<file path="src/rtl/pipeline_hazard_ctrl.sv">
// Central stall/flush controller for the 5-stage pipeline: cache-wait freeze with
// split-completion tracking, load-use bubble, mispredict flush, saturating counters.
module pipeline_hazard_ctrl #(
  parameter int CNT_W = 32
) (
  input  logic             clk,
  input  logic             rst,
  input  logic             imem_req,
  input  logic             imem_resp,
  input  logic             dmem_req,
  input  logic             dmem_resp,
  input  logic [4:0]       id_rs1,
  input  logic [4:0]       id_rs2,
  input  logic             id_use_rs1,
  input  logic             id_use_rs2,
  input  logic [4:0]       ex_rd,
  input  logic             ex_is_load,
  input  logic             ex_mispredict,
  output logic             load_pc,
  output logic             load_if_id,
  output logic             load_id_ex,
  output logic             load_ex_mem,
  output logic             load_mem_wb,
  output logic             flush_if_id,
  output logic             flush_id_ex,
  output logic [CNT_W-1:0] stall_cycles,
  output logic [CNT_W-1:0] flush_count
);

  typedef enum logic [1:0] {RUN = 2'd0, HOLD_I = 2'd1, HOLD_D = 2'd2} state_t;

  state_t state, state_nxt;
  logic   i_wait, d_wait, freeze, load_use;

  // A hold state remembers which side already completed, so its wait term is masked.
  always_comb begin
    i_wait   = imem_req & ~imem_resp & (state != HOLD_I);
    d_wait   = dmem_req & ~dmem_resp & (state != HOLD_D);
    freeze   = i_wait | d_wait;
    load_use = ex_is_load & (ex_rd != 5'd0) &
               ((id_use_rs1 & (id_rs1 == ex_rd)) | (id_use_rs2 & (id_rs2 == ex_rd)));

    state_nxt = state;
    case (state)
      RUN: begin
        if (imem_req & imem_resp & d_wait)      state_nxt = HOLD_I;
        else if (dmem_req & dmem_resp & i_wait) state_nxt = HOLD_D;
      end
      HOLD_I:  if (dmem_resp) state_nxt = RUN;
      HOLD_D:  if (imem_resp) state_nxt = RUN;
      default: state_nxt = RUN;
    endcase
  end

  // Reset gates the Mealy outputs directly so they drop without a clock edge.
  always_comb begin
    load_pc     = 1'b0;
    load_if_id  = 1'b0;
    load_id_ex  = 1'b0;
    load_ex_mem = 1'b0;
    load_mem_wb = 1'b0;
    flush_if_id = 1'b0;
    flush_id_ex = 1'b0;
    if (rst && !freeze) begin
      load_pc     = 1'b1;
      load_if_id  = 1'b1;
      load_id_ex  = 1'b1;
      load_ex_mem = 1'b1;
      load_mem_wb = 1'b1;
      if (ex_mispredict) begin
        flush_if_id = 1'b1;
        flush_id_ex = 1'b1;
      end else if (load_use) begin
        load_pc     = 1'b0;
        load_if_id  = 1'b0;
        flush_id_ex = 1'b1;
      end
    end
  end

  always_ff @(posedge clk or negedge rst) begin
    if (!rst) state <= RUN;
    else      state <= state_nxt;
  end

  always_ff @(posedge clk or negedge rst) begin
    if (!rst) begin
      stall_cycles <= '0;
      flush_count  <= '0;
    end else begin
      if (freeze && (stall_cycles != '1))
        stall_cycles <= stall_cycles + CNT_W'(1);
      if (!freeze && ex_mispredict && (flush_count != '1))
        flush_count <= flush_count + CNT_W'(1);
    end
  end

endmodule

</file>
<file path="config.mk">
export PLATFORM = ihp-sg13g2
export DESIGN_NAME = pipeline_hazard_ctrl
export DESIGN_NICKNAME = d
export VERILOG_FILES = /design/src/rtl/pipeline_hazard_ctrl.sv
export SDC_FILE = /design/constraint.sdc
export NUM_CORES = 1
export LEC_CHECK = 0
export BUFFER_PORTS_ARGS = -buffer_cell sg13g2_buf_2
export CAP_MARGIN = 25
export CORE_ASPECT_RATIO = 1.5
export CORE_MARGIN = 20
export CORE_UTILIZATION = 25
export CTS_CLUSTER_SIZE = 7
export DETAILED_ROUTE_END_ITERATION = 6
export GPL_ROUTABILITY_DRIVEN = 0
export GPL_TIMING_DRIVEN = 0
export REMOVE_ABC_BUFFERS = 1
export SYNTH_ARGS = -nofsm -noshare
export SYNTH_HDL_FRONTEND = slang
export SYNTH_SLANG_ARGS = --single-unit
</file>
<file path="constraint.sdc">
create_clock -name clk -period 1.7 [get_ports clk]
set_input_delay 0 -clock clk [delete_from_list [all_inputs] [get_ports clk]]
set_output_delay 0 -clock clk [all_outputs]
set_load 0.01 [all_outputs]
</file>
==> insert_results.sql <==
INSERT INTO impl_metrics (metric_group, metric, value, unit) VALUES
('final_layout', 'finish.utilization', '0.3340', ''),
('die', 'initial_core_util', '0.2565', ''),
('synthesis', 'synth_top_cell_area_share', '0.5412', ''),
('clock_network', 'ctsRootBufferMaster', 'buf_8', ''),
('die', 'rows', '49', ''),
('final_layout', 'fin_cells', '460', ''),
('drt', 'detail_route.drc_violations', '0', ''),
('drt', 'vias_per_cell', '5.674', ''),
('final_layout', 'diodes', '0', ''),
('global_route', 'antenna_found_initial', '0', ''),
('worst_setup_path', 'setup.reg_to_reg.worst_slack', '110', 'ps'),
('die', 'core-area', '23290', 'um2'),
('flow_run', 'drv_cap', '0', ''),
('synthesis', 'synth_sequential_area_ratio', '0.5412', ''),
('worst_setup_path', 'worst-endpoint-arrival', '1750', 'ps'),
('synthesis', 'synthTopCellsByArea', 'dfrbpq_1 54%, xnor2_1 9.0%, nand2_1 4.1%', ''),
('drt', 'drt_first_iter_violations', '90', ''),
('timing', 'post-route-min-period', '1592', 'ps'),
('global_route', 'wire_length_of_the_first_global_routing_pass', '19410', 'um'),
('synthesis', 'ys_dominant_reg_cell', 'dfrbpq_1', ''),
('power_and_ir_drop', 'power', '4.857', 'mW'),
('synthesis', 'synth-seq-cells', '66', ''),
('synthesis', 'synth-warning-count', '1', ''),
('drt', 'metal2_length', '7152', 'um'),
('drt', 'number_of_vias_in_the_routed_layout', '2610', ''),
('synthesis', 'yosys.cell_types.count', '29', ''),
('place', 'port_buffers', '95', ''),
('place', 'place_area', '6866', 'um2'),
('timing', 'finalSetupViolations', '0', ''),
('drt', 'detail_route_metal3_wl', '5764', 'um'),
('drt', 'average_routed_wire_per_standard_cell', '28.25', 'um'),
('worst_setup_path', 'critical_path.max_fanout', '7', ''),
('timing', 'clock.fmax', '628.3', 'MHz'),
('timing', 'drv_slew', '0', ''),
('worst_setup_path', 'cp.required', '1860', 'ps'),
('drt', 'metal4_wirelength', '79', 'um'),
('global_route', 'vias_in_the_first_global_route', '2715', ''),
('clock_network', 'clk-insertion-delay-late', '290', 'ps'),
('status', 'failed_checks', 'max-fanout violations', ''),
('synthesis', 'synth_area_leader_cell', 'dfrbpq_1', ''),
('timing', 'tightestPinTransition', '379.3', 'ps'),
('worst_setup_path', 'timing.critical_path.from_type', 'flop', ''),
('clock_network', 'ctsHtreeMaxLevel', '4', ''),
('final_layout', 'most-common-layout-cells', '96 x buf_2, 66 x dfrbpq_1, 37 x xnor2_1', ''),
('worst_setup_path', 'crit_path_end_kind', 'flop', ''),
('die', 'taps', '0', ''),
('die', 'boundaryPins', '96', ''),
('timing', 'max_fanout_violation_count', '1', ''),
('die', 'die-height', '229.3', 'um'),
('die', 'die_area', '38120', 'um2'),
('global_route', 'gr_util_all_layers', '0.04676', ''),
('power_and_ir_drop', 'ir_drop', '8636', 'uV'),
('place', 'placed_cells', '423', ''),
('final_layout', 'post_route_cells_drive_above_1_share', '0.2674', ''),
('final_layout', 'area_growth', '30.22', '%'),
('clock_network', 'clk_pin_slew_worst_paths', '30', 'ps'),
('final_layout', 'design_area', '7780', 'um2'),
('global_route', 'grt_remaining_overflow', '0', ''),
('timing', 'timing.final.crit_share', '0.9362', ''),
('clock_network', 'cts_tree', 'done', ''),
('timing', 'finalHoldViolations', '0', ''),
('worst_setup_path', 'crit_type', 'flop to flop', ''),
('drt', 'top_layer', 'Metal4', ''),
('final_layout', 'final_common_cell', 'buf_2', ''),
('timing', 'finClkSkew', '2.088', 'ps'),
('place', 'hpwlAfterDp', '10480', 'um'),
('global_route', 'grt_max_degree', '17', ''),
('worst_hold_path', 'hold_path.class', 'primary input to flop', ''),
('die', 'chipWidth', '166.2', 'um'),
('final_layout', 'final_nets', '473', ''),
('drt', 'drt_pass1_iterations', '4', ''),
('clock_network', 'clockBufferDepth', '2', ''),
('timing', 'worst_hold_slack', '13.38', 'ps'),
('drt', 'finalWirelength', '13000', 'um'),
('clock_network', 'tritoncts_num_sinks', '66', ''),
('power_and_ir_drop', 'total_leakage_power', '1016', 'nW'),
('synthesis', 'area_of_the_mapped_netlist', '5975', 'um2'),
('drt', 'drtAntennaViolNets', '0', ''),
('timing', 'grt_setup_unrepaired', 'no', ''),
('synthesis', 'post_synthesis_cells', '321', ''),
('power_and_ir_drop', 'power.density_cell_area', '624.2', 'nW/um2'),
('clock_network', 'cts_inserted_buffers', '17', ''),
('synthesis', 'synth.avg_cell_area', '18.61', 'um2'),
('status', 'run_status', 'complete, but fails checks', ''),
('timing', 'max-slew-margin-rel', '0.8487', '');
-- report_power, final --
group / switching (mW) / total [mW] / internal, mW
Clock: 0.592 / 2.02 / 1.43
Sequential: 0.108 / 2.42 / 2.31
Combinational: 0.216 / 0.411 / 0.194
-- cell families (layout without fill, tap and decap cells) --
logic type | Yosys count | after routing | synth area share
buffers and inverters | 17 | 156 | 0.02095
AO/OA/AOI/OAI | 24 | 24 | 0.03856
flip-flops | 66 | 66 | 0.5412
XOR/XNOR | 53 | 53 | 0.1288
AND/OR/NAND/NOR | 152 | 152 | 0.2432
multiplexers | 9 | 9 | 0.02733
-- through the flow --
step,setup WS [ps],setup TNS [ps]
6_report,108.5,0
5_1_grt,5.378,0
4_1_cts,103.9,0
3_5_place_dp,-23.69,-47.26
3_3_place_gp,-6.972,-8.650
2_1_floorplan,328.2,0
-- layout make-up --
type                            instances  area, um2
Multi-Input combinational cell        238       2616
Clock buffer                           17      749.3
Clock inverter                         14      76.20
Inverter                               11      59.88
Fill cell                            1513      15510
Timing Repair Buffer                  114       1045
Sequential cell                        66       3233
-- per-layer routing --
| metal | GRT usage | vias up |
|---|---|---|
| Metal4 | 0 | 0 |
| Metal3 | 0.07266 | 22 |
| Metal5 | 0 | - |
| Metal2 | 0.1205 | 1160 |
| Metal1 | - | 1428 |
-- sequential cells by signal, indices dropped and copies added (netlist names) --
register and flops:
flush_count 32, state 2, stall_cycles 32
-- Yosys cell counts, types with 7 or more instances --
library cell	instances
nand2_1	34
nor3_1	9
dfrbpq_1	66
and2_1	8
nor2_1	16
nand3_1	27
inv_1	11
xnor2_1	37
nand2b_1	7
and3_1	10
a21oi_1	16
mux2_1	9
nand4_1	17
xor2_1	16
-- path summary, 6_finish.rpt --
kind | from | endpoint | depth (start not counted)
max | flush_count[13] | flush_count[4] | 6
min | imem_req | state[0] | 4
max reg2reg | flush_count[13] | flush_count[4] | 6
min reg2reg | state[1] | state[0] | 1
max in group asynchronous | rst | flush_count[18] | 5
min in group asynchronous | rst | stall_cycles[31] | 2
-- critical path, cell delays in order, from the launching register on --
cell      delay, ps
dfrbpq_1        230
and4_1          190
nand4_1         330
or4_1           350
and3_1          190
nand3_1          80
xnor2_1          90
-- timing repair --
action,4_1_cts,5_1_grt
endpoints found under the setup margin,3,3
pin swaps,1,1
hold endpoints to repair,2,1
hold buffers,3,1
gates resized for setup,0,1
setup buffers,1,1
(Power assumes the default switching activity.)
